### src/rtl/nibble_serial_adder.sv
// Nibble-serial wide adder/subtractor: operands are captured through a valid/ready
// handshake and summed one 4-bit slice per clock through a single ripple-carry stage.

module nibble_adder4 (
    input  logic [3:0] i_a,
    input  logic [3:0] i_b,
    input  logic       i_cin,
    output logic [3:0] o_sum,
    output logic       o_c3,
    output logic       o_cout
);
    logic [4:0] w_c;

    assign w_c[0] = i_cin;

    for (genvar g = 0; g < 4; g++) begin : g_bit
        assign o_sum[g]  = i_a[g] ^ i_b[g] ^ w_c[g];
        assign w_c[g+1]  = (i_a[g] & i_b[g]) | (i_a[g] & w_c[g]) | (i_b[g] & w_c[g]);
    end

    // Carry into bit 3 is exported so the MSB slice can report signed overflow.
    assign o_c3   = w_c[3];
    assign o_cout = w_c[4];
endmodule

module nibble_serial_adder #(
    parameter int NIBBLES = 4,
    localparam int W  = 4 * NIBBLES,
    localparam int IW = (NIBBLES > 1) ? $clog2(NIBBLES) : 1
) (
    input  logic         clk,
    input  logic         rst,
    input  logic         in_valid,
    output logic         in_ready,
    input  logic [W-1:0] a,
    input  logic [W-1:0] b,
    input  logic         cin,
    input  logic         sub,
    output logic         out_valid,
    input  logic         out_ready,
    output logic [W-1:0] sum,
    output logic         cout,
    output logic         ovf
);
    typedef enum logic [1:0] {
        S_IDLE = 2'd0,
        S_ADD  = 2'd1,
        S_DONE = 2'd2
    } state_t;

    state_t        r_state;
    state_t        w_next;
    logic [W-1:0]  r_a;
    logic [W-1:0]  r_b;
    logic [W-1:0]  r_sum;
    logic [IW-1:0] r_idx;
    logic          r_carry;
    logic          r_cout;
    logic          r_ovf;
    logic          r_in_ready;
    logic          r_out_valid;

    logic [3:0]    w_a_nib;
    logic [3:0]    w_b_nib;
    logic [3:0]    w_nsum;
    logic          w_nc3;
    logic          w_ncout;
    logic          w_accept;
    logic          w_last;

    assign w_accept = (r_state == S_IDLE) && r_in_ready && in_valid;
    assign w_last   = (r_idx == IW'(NIBBLES - 1));

    // Select the operand slices addressed by the current index.
    always_comb begin
        w_a_nib = 4'd0;
        w_b_nib = 4'd0;
        for (int i = 0; i < NIBBLES; i++) begin
            if (r_idx == IW'(i)) begin
                w_a_nib = r_a[4*i +: 4];
                w_b_nib = r_b[4*i +: 4];
            end else begin
                w_a_nib = w_a_nib;
                w_b_nib = w_b_nib;
            end
        end
    end

    nibble_adder4 u_add (
        .i_a    (w_a_nib),
        .i_b    (w_b_nib),
        .i_cin  (r_carry),
        .o_sum  (w_nsum),
        .o_c3   (w_nc3),
        .o_cout (w_ncout)
    );

    // Next-state decode.
    always_comb begin
        w_next = r_state;
        case (r_state)
            S_IDLE:  if (w_accept)  w_next = S_ADD;  else w_next = S_IDLE;
            S_ADD:   if (w_last)    w_next = S_DONE; else w_next = S_ADD;
            S_DONE:  if (out_ready) w_next = S_IDLE; else w_next = S_DONE;
            default: w_next = S_IDLE;
        endcase
    end

    // State register; handshake flags are registered from the next state so
    // in_ready stays low through reset and rises on the first edge after release.
    always_ff @(posedge clk or posedge rst) begin
        if (rst) begin
            r_state     <= S_IDLE;
            r_in_ready  <= 1'b0;
            r_out_valid <= 1'b0;
        end else begin
            r_state     <= w_next;
            r_in_ready  <= (w_next == S_IDLE);
            r_out_valid <= (w_next == S_DONE);
        end
    end

    // Operand capture and slice-by-slice accumulation.
    always_ff @(posedge clk or posedge rst) begin
        if (rst) begin
            r_a     <= '0;
            r_b     <= '0;
            r_sum   <= '0;
            r_idx   <= '0;
            r_carry <= 1'b0;
            r_cout  <= 1'b0;
            r_ovf   <= 1'b0;
        end else begin
            case (r_state)
                S_IDLE: begin
                    if (w_accept) begin
                        r_a     <= a;
                        r_b     <= sub ? ~b : b;
                        r_carry <= sub ? 1'b1 : cin;
                        r_idx   <= '0;
                    end
                end
                S_ADD: begin
                    for (int i = 0; i < NIBBLES; i++) begin
                        if (r_idx == IW'(i)) begin
                            r_sum[4*i +: 4] <= w_nsum;
                        end
                    end
                    r_carry <= w_ncout;
                    if (w_last) begin
                        r_cout <= w_ncout;
                        r_ovf  <= w_nc3 ^ w_ncout;
                    end else begin
                        r_idx  <= r_idx + IW'(1);
                    end
                end
                default: begin
                    r_idx <= r_idx;
                end
            endcase
        end
    end

    assign in_ready  = r_in_ready;
    assign out_valid = r_out_valid;
    assign sum       = r_sum;
    assign cout      = r_cout;
    assign ovf       = r_ovf;
endmodule

### config.mk
export PLATFORM = ihp-sg13g2
export DESIGN_NAME = nibble_serial_adder
export DESIGN_NICKNAME = d
export VERILOG_FILES = /design/src/rtl/nibble_serial_adder.sv
export SDC_FILE = /design/constraint.sdc
export NUM_CORES = 1
export LEC_CHECK = 0
export ABC_AREA = 1
export BUFFER_PORTS_ARGS = -buffer_cell sg13g2_buf_2
export CAP_MARGIN = 20
export CORE_ASPECT_RATIO = 0.7
export CORE_MARGIN = 20
export CORE_UTILIZATION = 49
export CTS_BUF_LIST = sg13g2_buf_4 sg13g2_buf_8 sg13g2_buf_16
export DETAILED_ROUTE_END_ITERATION = 7
export HOLD_SLACK_MARGIN = 0.06
export PLACE_DENSITY = 0.88
export SYNTH_ARGS = -nofsm -noshare
export SYNTH_HDL_FRONTEND = slang
export SYNTH_HIERARCHICAL = 1
export SYNTH_SLANG_ARGS = --single-unit
### constraint.sdc
create_clock -name clk -period 1.4 [get_ports clk]
set_clock_uncertainty 0.05 [all_clocks]
set_input_delay 0.21 -clock clk [delete_from_list [all_inputs] [get_ports clk]]
set_output_delay 0.21 -clock clk [all_outputs]
set_load 0.005 [all_outputs]
### ihp-sg13g2_excerpts/config.mk
# From ihp-sg13g2/config.mk (excerpt)
# The design's config.mk overrides what is set with ?=.
export DONT_USE_CELLS += \
sg13g2_lgcp_1 \
sg13g2_sighold \
sg13g2_slgcp_1 \
sg13g2_dfrbp_2
export IO_PLACER_V ?= Metal2
export IO_PLACER_H ?= Metal3
export CORE_MARGIN ?= 17.5
export PLACE_DENSITY ?= 0.65
export MIN_ROUTING_LAYER    ?= Metal2
export MAX_ROUTING_LAYER    ?= Metal5
### ihp-sg13g2_excerpts/tech.lef
# From ihp-sg13g2/lef/sg13g2_tech.lef (excerpt)
LAYER Metal1
  TYPE ROUTING ;
  DIRECTION HORIZONTAL ;
  PITCH 0.42 ;
  WIDTH 0.16 ;
END Metal1
LAYER Metal2
  TYPE ROUTING ;
  DIRECTION VERTICAL ;
  PITCH 0.48 ;
  WIDTH 0.20 ;
END Metal2
LAYER Metal3
  TYPE ROUTING ;
  DIRECTION HORIZONTAL ;
  PITCH 0.42 ;
  WIDTH 0.20 ;
END Metal3
LAYER Metal4
  TYPE ROUTING ;
  DIRECTION VERTICAL ;
  PITCH 0.48 ;
  WIDTH 0.20 ;
END Metal4
LAYER Metal5
  TYPE ROUTING ;
  DIRECTION HORIZONTAL ;
  PITCH 0.42 ;
  WIDTH 0.20 ;
END Metal5
# From ihp-sg13g2/lef/sg13g2_stdcell.lef (excerpt)
SITE CoreSite
  CLASS CORE ;
  SIZE 0.48 BY 3.78 ;
END CoreSite
### ihp-sg13g2_excerpts/setRC.tcl
# From ihp-sg13g2/setRC.tcl (excerpt)
# Resistance in kohm and capacitance in pF, per um of wire. Final timing uses extracted values instead.
set_layer_rc -layer Metal2 -resistance 2.53519E-03 -capacitance 1.69121E-04
set_layer_rc -layer Metal3 -resistance 1.54329E-03 -capacitance 1.82832E-04
set_layer_rc -layer Metal4 -resistance 6.31424E-04 -capacitance 1.66454E-04
set_layer_rc -layer Metal5 -resistance 6.84051E-04 -capacitance 8.57431E-05
set_wire_rc -signal -resistance 2.07259E-03 -capacitance 1.73072E-04
set_wire_rc -clock -resistance 2.48603E-03 -capacitance 1.44812E-04
### ihp-sg13g2_excerpts/cells.lib
/* Parts of the Liberty data used for synthesis and timing (excerpt, values as in the source).
   Cells: for some kinds of gate, the type with the most instances after synthesis. It also covers
   part of the worst setup path after synthesis. Delay tables are given for some arcs of that path.
   Of an arc's conditions, only those that set its delay on the path are kept. Other cells,
   attributes and tables are omitted. */
/* ihp-sg13g2/lib/sg13g2_stdcell_typ_1p20V_25C.lib */
library (sg13g2_stdcell_typ_1p20V_25C) {
  delay_model : table_lookup;
  capacitive_load_unit (1,pf);
  leakage_power_unit : "1pW";
  time_unit : "1ns";
  voltage_unit : "1V";
  input_threshold_pct_fall : 50;
  input_threshold_pct_rise : 50;
  nom_temperature : 25;
  nom_voltage : 1.2;
  output_threshold_pct_fall : 50;
  output_threshold_pct_rise : 50;
  slew_lower_threshold_pct_fall : 20;
  slew_lower_threshold_pct_rise : 20;
  slew_upper_threshold_pct_fall : 80;
  slew_upper_threshold_pct_rise : 80;
  operating_conditions (sg13g2_stdcell_typ_1p20V_25C) {
    process : 1;
    temperature : 25;
    voltage : 1.2;
  }
  lu_table_template (TIMING_DELAY_7x7ds1) {
    variable_1 : input_net_transition;
    variable_2 : total_output_net_capacitance;
  }
  cell (sg13g2_a22oi_1) {
    area : 10.8486;
    pin (Y) {
      direction : "output";
      function : "!((A1*A2)+(B1*B2))";
      timing () {
        related_pin : "B2";
        timing_sense : negative_unate;
        timing_type : combinational;
        when : "(A1 * !A2)";
        cell_fall (TIMING_DELAY_7x7ds1) {
          index_1 ("0.0186, 0.0966, 0.174, 0.3294, 0.6408, 1.263, 2.5074");
          index_2 ("0.001, 0.0234, 0.039, 0.0648, 0.108, 0.18, 0.3");
          values ( \
            "0.0346027, 0.128508, 0.192537, 0.297978, 0.474808, 0.768829, 1.25867", \
            "0.0598503, 0.170419, 0.23514, 0.340913, 0.517417, 0.811947, 1.30177", \
            "0.0741788, 0.206527, 0.275347, 0.382694, 0.559502, 0.853616, 1.34394", \
            "0.0935818, 0.263053, 0.343488, 0.461037, 0.642365, 0.936887, 1.42612", \
            "0.1207, 0.346919, 0.449692, 0.590871, 0.795374, 1.10384, 1.59528", \
            "0.156251, 0.466003, 0.601299, 0.786018, 1.0386, 1.39681, 1.92503", \
            "0.202641, 0.623543, 0.812434, 1.06019, 1.39482, 1.84742, 2.47895" \
          );
        }
      }
    }
    pin (A1) {
      direction : "input";
      capacitance : 0.00310361;
    }
    pin (A2) {
      direction : "input";
      capacitance : 0.00309569;
    }
    pin (B1) {
      direction : "input";
      capacitance : 0.00303787;
    }
    pin (B2) {
      direction : "input";
      capacitance : 0.00301539;
    }
  }
  cell (sg13g2_dfrbpq_1) {
    area : 48.9888;
    cell_leakage_power : 510.516;
    pin (Q) {
      direction : "output";
      function : "IQ";
    }
    pin (CLK) {
      direction : "input";
      capacitance : 0.00276968;
    }
    pin (D) {
      direction : "input";
      capacitance : 0.00141962;
    }
    pin (RESET_B) {
      direction : "input";
      capacitance : 0.00508666;
    }
    ff (IQ,IQN) {
      clear : "RESET_B'";
      clocked_on : "CLK";
      next_state : "D";
    }
  }
  cell (sg13g2_inv_1) {
    area : 5.4432;
    cell_leakage_power : 63.0032;
    pin (Y) {
      direction : "output";
      function : "!(A)";
    }
    pin (A) {
      direction : "input";
      capacitance : 0.00286745;
    }
  }
  cell (sg13g2_nand2_1) {
    area : 7.2576;
    cell_leakage_power : 81.2456;
    pin (Y) {
      direction : "output";
      function : "!(A*B)";
    }
    pin (A) {
      direction : "input";
      capacitance : 0.00288593;
    }
    pin (B) {
      direction : "input";
      capacitance : 0.00297812;
    }
  }
  cell (sg13g2_nand3_1) {
    area : 9.072;
    pin (Y) {
      direction : "output";
      function : "!(A*B*C)";
      timing () {
        related_pin : "C";
        timing_sense : negative_unate;
        timing_type : combinational;
        cell_fall (TIMING_DELAY_7x7ds1) {
          index_1 ("0.0186, 0.0966, 0.174, 0.3294, 0.6408, 1.263, 2.5074");
          index_2 ("0.001, 0.0234, 0.039, 0.0648, 0.108, 0.18, 0.3");
          values ( \
            "0.0571511, 0.192513, 0.285443, 0.439264, 0.696317, 1.12471, 1.839", \
            "0.0828929, 0.223763, 0.317191, 0.471129, 0.728545, 1.15743, 1.87152", \
            "0.099889, 0.250183, 0.344842, 0.499122, 0.756678, 1.18554, 1.8998", \
            "0.123249, 0.295429, 0.395541, 0.55316, 0.811579, 1.24064, 1.95658", \
            "0.153729, 0.37037, 0.482429, 0.65214, 0.919915, 1.35218, 2.06685", \
            "0.191117, 0.4857, 0.621321, 0.817591, 1.11162, 1.56554, 2.29138", \
            "0.248953, 0.650458, 0.832689, 1.07665, 1.42319, 1.93123, 2.70611" \
          );
        }
      }
    }
    pin (A) {
      direction : "input";
      capacitance : 0.00287977;
    }
    pin (B) {
      direction : "input";
      capacitance : 0.00300949;
    }
    pin (C) {
      direction : "input";
      capacitance : 0.00297917;
    }
  }
  cell (sg13g2_nor2_2) {
    area : 10.8864;
    pin (Y) {
      direction : "output";
      function : "!(A+B)";
      timing () {
        related_pin : "B";
        timing_sense : negative_unate;
        timing_type : combinational;
        cell_rise (TIMING_DELAY_7x7ds1) {
          index_1 ("0.0186, 0.0966, 0.174, 0.3294, 0.6408, 1.263, 2.5074");
          index_2 ("0.001, 0.0234, 0.039, 0.0648, 0.108, 0.18, 0.3");
          values ( \
            "0.0310609, 0.0993172, 0.144975, 0.219761, 0.344584, 0.552478, 0.899323", \
            "0.0515849, 0.133242, 0.179925, 0.255235, 0.380412, 0.588677, 0.935714", \
            "0.062146, 0.161613, 0.212425, 0.289809, 0.415365, 0.623506, 0.970105", \
            "0.0767924, 0.204997, 0.266687, 0.354271, 0.486423, 0.696637, 1.04305", \
            "0.0960221, 0.26652, 0.346924, 0.456857, 0.612191, 0.839146, 1.19266", \
            "0.121341, 0.34647, 0.454533, 0.599503, 0.797765, 1.07213, 1.46405", \
            "0.153764, 0.45101, 0.594452, 0.790402, 1.05603, 1.41106, 1.90204" \
          );
        }
      }
    }
    pin (A) {
      direction : "input";
      capacitance : 0.00580332;
    }
    pin (B) {
      direction : "input";
      capacitance : 0.00560432;
    }
  }
  cell (sg13g2_o21ai_1) {
    area : 9.072;
    cell_leakage_power : 126.64;
    pin (Y) {
      direction : "output";
      function : "!((A1+A2)*B1)";
    }
    pin (A1) {
      direction : "input";
      capacitance : 0.00337155;
    }
    pin (A2) {
      direction : "input";
      capacitance : 0.0033406;
    }
    pin (B1) {
      direction : "input";
      capacitance : 0.00320963;
    }
  }
}
== Word-level counts from Yosys, hierarchy flattened ==
Cells that the tools add are included.

* Add/subtract/negate cells: 1
* Equality and inequality tests: 8
* Muxes and demuxes: 19
* Bitwise operators: 30
* Reductions and logical operators: 13

{| class="wikitable"
|+ Operators by type and width
! operator !! number
|-
| $mux 4 || 8
|-
| $mux 16 || 1
|-
| $not 16->16 || 1
|-
| $and 1x1->1 || 12
|-
| $reduce_and 2->1 || 6
|-
| $xor 1x1->1 || 9
|-
| $eq 2x2->1 const B || 4
|-
| $mux 2 || 4
|-
| $or 1x1->1 || 8
|-
| $logic_not 2->1 || 3
|-
| $pmux 2 s3 || 1
|-
| $eq 2x1->1 const B || 2
|-
| $ne 2x2->1 const B || 2
|-
| $pmux 2 s2 || 1
|-
| $mux 1 || 3
|-
| $reduce_and 3->1 || 1
|-
| $add 2x1->2 const B || 1
|-
| $logic_and 1x1->1 || 2
|-
| $pmux 1 s2 || 1
|-
| $reduce_bool 2->1 || 1
|}

* Flip-flop bits (word level): 57
* Bits of input ports: 38
* Output and inout port bits: 20
* Word-level logic and storage cells: 84

== Depth between registers and ports, before layout ==
* Depth after elaboration: 18
* Depth in mapped cells: 17
* Depth with buffers taken out: 17

== Modules after synthesis ==
The synthesis kept the hierarchy.

{| class="wikitable"
|+ Modules (own cells, without submodules)
! module !! instances !! cells each !! area an instance (sq um) !! sequential area each (sq um)
|-
| nibble_serial_adder || 1 || 275 || 4640.9 || 2743.4
|-
| nibble_adder4 || 1 || 31 || 266.7 || 0.0
|}

== Worst setup path before layout ==
Ideal clock, no wire load.

* Path kind: reg-to-reg
* Start: register r_idx[0]
* End: register r_carry
* Setup time: 118 ps
* Data arrival time: 1250 ps
* Data required time: 1232 ps
* Slack: -18 ps
* Stages on the path, launching flop included: 16
* Buffers on the path: 0
* Period minus slack after synthesis: 1418 ps
* Path through: dfrbpq_1 -> inv_2 -> nor2_2 -> a22oi_1 -> nand2_1 -> nand2b_2 -> nand3_1 -> nand2_1 -> nand3_1 -> nand2_2 -> nand2_1 -> nand2_1 -> nand3_1 -> nand2_1 -> nand2_1 -> nand2_1

* Word-level cells in the longest chain between the ends: 18
* Elaborated cells between the ends (all ways): 33
* Classes of those cells: eq/ne (3); mux (9); bitwise (20); reduce/logical (1)

{| class="wikitable"
|+ Ends and longest elaborated chain
! what !! RTL line !! text
|-
| start, declared || 56 || <nowiki>logic [IW-1:0] r_idx;</nowiki>
|-
| start signal, assigned || 154 || <nowiki>r_idx <= r_idx + IW'(1);</nowiki>
|-
| start signal, assigned || 158 || <nowiki>r_idx <= r_idx;</nowiki>
|-
| $logic_not 2->1 || 79 || <nowiki>if (r_idx == IW'(i)) begin</nowiki>
|-
| $mux 4 (3 in a row) || 79 ||
|-
| $mux 4 * || 79 ||
|-
| net w_b_nib[0] || 64 || <nowiki>logic [3:0] w_b_nib;</nowiki>
|-
| $and 1x1->1 || 18 || <nowiki>assign w_c[g+1] = (i_a[g] & i_b[g]) | (i_a[g] & w_c[g]) | (i_b[g] & w_c[g]);</nowiki>
|-
| $or 1x1->1 || 18 ||
|-
| $or 1x1->1 * || 18 ||
|-
| $and 1x1->1 || 18 ||
|-
| [3 not listed] || - ||
|-
| $or 1x1->1 || 18 ||
|-
| $or 1x1->1 * || 18 ||
|-
| net w_nc3 || 66 || <nowiki>logic w_nc3;</nowiki>
|-
| $and 1x1->1 || 18 ||
|-
| $or 1x1->1 || 18 ||
|-
| $or 1x1->1 * || 18 ||
|-
| net w_ncout || 67 || <nowiki>logic w_ncout;</nowiki>
|-
| $pmux 1 s2 * || 134 || <nowiki>case (r_state)</nowiki>
|-
| end signal, assigned || 139 || <nowiki>r_carry <= sub ? 1'b1 : cin;</nowiki>
|-
| end signal, assigned || 149 || <nowiki>r_carry <= w_ncout;</nowiki>
|-
| end, declared || 57 || <nowiki>logic r_carry;</nowiki>
|}

Mark *: on every way through the listed nets, which the timed path passes. The rest lies on a longest branch.
A chain may end at the register's enable or synchronous reset.

== Final worst setup path ==
* Start: register r_idx[0]
* End: register r_cout, in the netlist cout

* Word-level cells in the longest chain between the ends: 17
* Elaborated cells between the ends (all ways): 33
* Classes of those cells: eq/ne (3); mux (8); bitwise (20); reduce/logical (2)

{| class="wikitable"
|+ Ends and longest elaborated chain
! what !! RTL line !! text
|-
| $logic_not 2->1 || 79 ||
|-
| $mux 4 (3 in a row) || 79 ||
|-
| $mux 4 * || 79 ||
|-
| net w_b_nib[0] || 64 ||
|-
| $and 1x1->1 || 18 ||
|-
| $or 1x1->1 || 18 ||
|-
| $or 1x1->1 * || 18 ||
|-
| $and 1x1->1 || 18 ||
|-
| [2 not listed] || - ||
|-
| $and 1x1->1 || 18 ||
|-
| $or 1x1->1 || 18 ||
|-
| $or 1x1->1 * || 18 ||
|-
| net w_nc3 || 66 ||
|-
| $and 1x1->1 || 18 ||
|-
| $or 1x1->1 || 18 ||
|-
| $or 1x1->1 * || 18 ||
|-
| net w_ncout || 67 ||
|-
| end signal, assigned || 151 || <nowiki>r_cout <= w_ncout;</nowiki>
|-
| end, declared || 58 || <nowiki>logic r_cout;</nowiki>
|}

Marks and branches as above.

== Cells and area after synthesis, for the excerpt's cell types ==
{| class="wikitable"
|+ Cells by type
! cell type !! number !! total area (sq um)
|-
| nand2_1 || 81 || 587.9
|-
| dfrbpq_1 || 56 || 2743.4
|-
| o21ai_1 || 51 || 462.7
|-
| inv_1 || 32 || 174.2
|-
| a22oi_1 || 10 || 108.5
|-
| nand3_1 || 6 || 54.4
|-
| nor2_2 || 4 || 43.5
|-
| types not in the excerpt (14) || 66 || 733.0
|-
| all cells || 306 || 4907.6
|}

== Slew, load and delay along the worst setup path after synthesis ==
Ideal clock, no wire load.

* Path kind: reg-to-reg
* Launch clock arrival: 0.0000 ns

{| class="wikitable"
|+ Arc by arc
! cell type !! arc !! edge in and out !! input transition (ns) !! load (pF) !! cell delay (ns)
|-
| dfrbpq_1 || CLK to Q || rise to rise || 0.0000 || 0.0263 || 0.2206
|-
| inv_2 || A to Y || rise to fall || 0.1149 || 0.0112 || 0.0560
|-
| nor2_2 || B to Y || fall to rise || 0.0392 || 0.0306 || 0.1295
|-
| a22oi_1 || B2 to Y || rise to fall || 0.1443 || 0.0028 || 0.0789
|-
| nand2_1 || A to Y || fall to rise || 0.0682 || 0.0079 || 0.0601
|-
| nand2b_2 || A_N to Y || rise to rise || 0.0541 || 0.0097 || 0.0989
|-
| nand3_1 || C to Y || rise to fall || 0.0387 || 0.0057 || 0.0925
|-
| nand2_1 || A to Y || fall to rise || 0.0733 || 0.0058 || 0.0546
|-
| nand3_1 || A to Y || rise to fall || 0.0444 || 0.0083 || 0.0983
|-
| nand2_2 || A to Y || fall to rise || 0.0954 || 0.0110 || 0.0583
|-
| nand2_1 || A to Y || rise to fall || 0.0467 || 0.0028 || 0.0466
|-
| nand2_1 || A to Y || fall to rise || 0.0342 || 0.0117 || 0.0596
|-
| nand3_1 || B to Y || rise to fall || 0.0652 || 0.0029 || 0.0805
|-
| nand2_1 || B to Y || fall to rise || 0.0544 || 0.0029 || 0.0445
|-
| nand2_1 || A to Y || rise to fall || 0.0326 || 0.0028 || 0.0423
|-
| nand2_1 || A to Y || fall to rise || 0.0360 || 0.0014 || 0.0287
|}

* Data arrival time: 1.2499 ns
* Data required time: 1.2322 ns
* Slack: -0.0177 ns

==> metrics.txt <==
pin count of the biggest net entering global routing 9; PwrDens 1120 nW/um^2; failing checks negative setup slack; sequential fraction of the synthesis area 0.559; Worst path max stage delay 0.22 ns; Yosys top cell area share 0.559; Die Width 160 um; R2R Path Start r_idx[0]$_DFFE_PP0P_; shortest clock period the worst path allows after layout 1.45 ns; Cell variety after synth 21; FMAX 691 MHz; sw power 0.00212 W; initial antenna violation count 0; DP Area 5570 um^2; fin crit share 1.03; most common cell in the netlist nand2_1; Place WS -0.0759 ns; Synth top cells by count nand2_1, dfrbpq_1, o21ai_1; RSZ-0062 raised after global routing true; number of global-route vias before repair 2397; LEAKAGE 253 nW; 1st-iter DRT viols 108; Routed wire per std cell 22.6 um; Core Util, Final 0.628; Sw Share 0.320; critical path arrival 1.50 ns; Port Buf Inserts 57; DR vias 2269; Clock transition at path regs 0.05 ns; Total Wirelength 9420 um; Layout Cells excl Fill 417; cell internal pwr 0.00450 W; Logic pwr share 0.383; tap cells 0; worst path cell trace buf_2 > nor2_2 > a22oi_1 > nand2_2 > nand2_2 > nand2_2 > nand3_1 > nand2_1 > nand3_1 > nand2_2 > nand2_2 > nand2_2 > buf_2 > inv_2 > o21ai_1; Critical Path Most Common Cell nand2_2; Net count, final 451; Worst R2R End cout$_DFFE_PP0P_; core footprint 9450 um^2; Sink Count 56; cells after synthesis 306; area leader, netlist dfrbpq_1; slew margin rel. 0.912; CP Data Required Time 1.46 ns; setup total negative slack -0.184 ns; Yosys reg bits 56; final setup vio count 10; syn nets 344; Max Cap Violations 0; Flop pwr share 0.529; Setup CP Type flop to flop; top_reg_cell synth dfrbpq_1; Mapped Avg Cell Area 16.0 um^2; via/cell ratio 5.44; Tot GR Track Use 0.0669; dpl hpwl 7550 um; Final Instance Area 5930 um^2; Final WS setup -0.0467 ns; Cells after DPL 387; starting density of the core 0.519; share of layout cells above drive strength 1 0.269; Die Y 124 um; pins over their fanout limit 0; Area growth syn-to-layout 20.9%; outcome finished, violations left; first-pass GRT wire length 15100 um; total CTS buffers 9; DRC viols 0; RePlAce Congestion 0.535; top cells by area, synth dfrbpq_1, nand2_1, o21ai_1, xnor2_1, inv_1; CTS tree built; Critical Path End cout$_DFFE_PP0P_; Root Buffer buf_4; GR Overflow Total 0; # IOs 58; worst slew pin tran 0.221 ns; max-slew violations 0; R2R depth 15; Die ar. 19800 um^2; Critical Path Sink Type flop; CP startpoint r_idx[0]$_DFFE_PP0P_; FP Rows 21; YS warnings 4; Hold Vio Cnt, Final 0; DR pass1 iterations 4; Critical Path Source Type flop; HP Class input port to flop; # H-tree levels 3; Clock Power Share 0.089; VDD IR-drop max 0.0141 V; clock buffer depth 2; Max FO, Critical Path 5; Reg2Reg Setup Slack -0.05 ns; CP max-delay cell dfrbpq_2; Cell Area, Synth 4910 um^2; Clk Latency, worst-skew pair 0.24 ns; cts hold-fix bufs 0; Inserted Diodes 0; DRT antenna net count 0
worst min path at each step:
stage,startpoint,end,depth (start not counted)
after floorplan,r_b[13]$_DFFE_PP0P_,r_b[13]$_DFFE_PP0P_,2
after global placement,sum[4]$_DFFE_PP0P_,sum[4]$_DFFE_PP0P_,2
after detailed placement,sum[13]$_DFFE_PP0P_,sum[13]$_DFFE_PP0P_,2
after CTS,a[11],r_a[11]$_DFFE_PP0P_,3
after global routing,a[14],r_a[14]$_DFFE_PP0P_,3
final,a[11],r_a[11]$_DFFE_PP0P_,3
cell usage in the layout (no fill, tap or decap):
cell	n
a21oi_1	8
a21oi_2	1
a22oi_1	10
buf_1	41
buf_2	63
buf_4	10
buf_8	1
dfrbpq_1	54
dfrbpq_2	2
inv_1	31
inv_2	8
inv_4	2
nand2_1	72
nand2_2	18
nand2b_1	1
nand2b_2	2
nand3_1	6
nor2_1	6
nor2_2	5
nor2b_1	4
nor3_1	1
o21ai_1	51
or2_1	1
xnor2_1	18
xor2_1	1
per-stage QoR:
stage | hold slack [ns] | power [W]
after floorplan | 0.215 | 0.00494
after global placement | 0.228 | 0.00559
after detailed placement | 0.232 | 0.00571
after CTS | 0.0798 | 0.00647
after global routing | 0.0753 | 0.00707
final | 0.0936 | 0.00662
kinds of logic (layout without fill, tap and decap cells):
kind of cell    after synthesis  count (layout)  synth area share
flops                        56              56             0.559
compound gates               70              70             0.133
buf+inv                      45             156            0.0629
xor+xnor                     19              19            0.0562
simple gates                116             116             0.189
critical path, delay by kind of cell, from the launching register on:
family                 cells  cell delay (ns)
AO/OA/AOI/OAI              2             0.18
buffers and inverters      3             0.20
flip-flops                 1             0.22
AND/OR/NAND/NOR           10             0.66
metal layers:
metal   wire length, um  up-vias  GRT usage  part of all wire
Metal3             4760       51      0.123              0.51
Metal2             4400      973      0.147              0.47
Metal4              250        2          0             0.027
Metal5                4        -          0           0.00042
Metal1                -     1243          -                 -
state kept, by name (all words and copies together) (netlist names):
register   cells
sum           16
r_carry        1
r_b           16
r_a           16
r_idx          2
ovf            1
in_ready       1
cout           1
r_state        1
out_valid      1
layout make-up:
cell class              count  area, um^2
fillers                   494        3520
flip-flops and latches     56        2750
multi-input cells         205        1900
repair buffers            106         907
inverters                  35         216
clock buffers               9         131
clock inverters             6        32.7
timing repair:
action	in CTS	in global routing
gates resized for setup	9	14
endpoints found under the setup margin	6	19
pin swaps	4	22
setup buffers	14	3
power groups by stage:
stage / combinational (W) / clock, W / sequential, W
3_5_place_dp: 0.00218 / 0 / 0.00352
3_3_place_gp: 0.00209 / 0 / 0.00350
4_1_cts: 0.00238 / 0.000605 / 0.00349
5_1_grt: 0.00287 / 0.000656 / 0.00355
2_1_floorplan: 0.00152 / 0 / 0.00342
6_report: 0.00253 / 0.000587 / 0.00350
(Power assumes the default switching activity.)
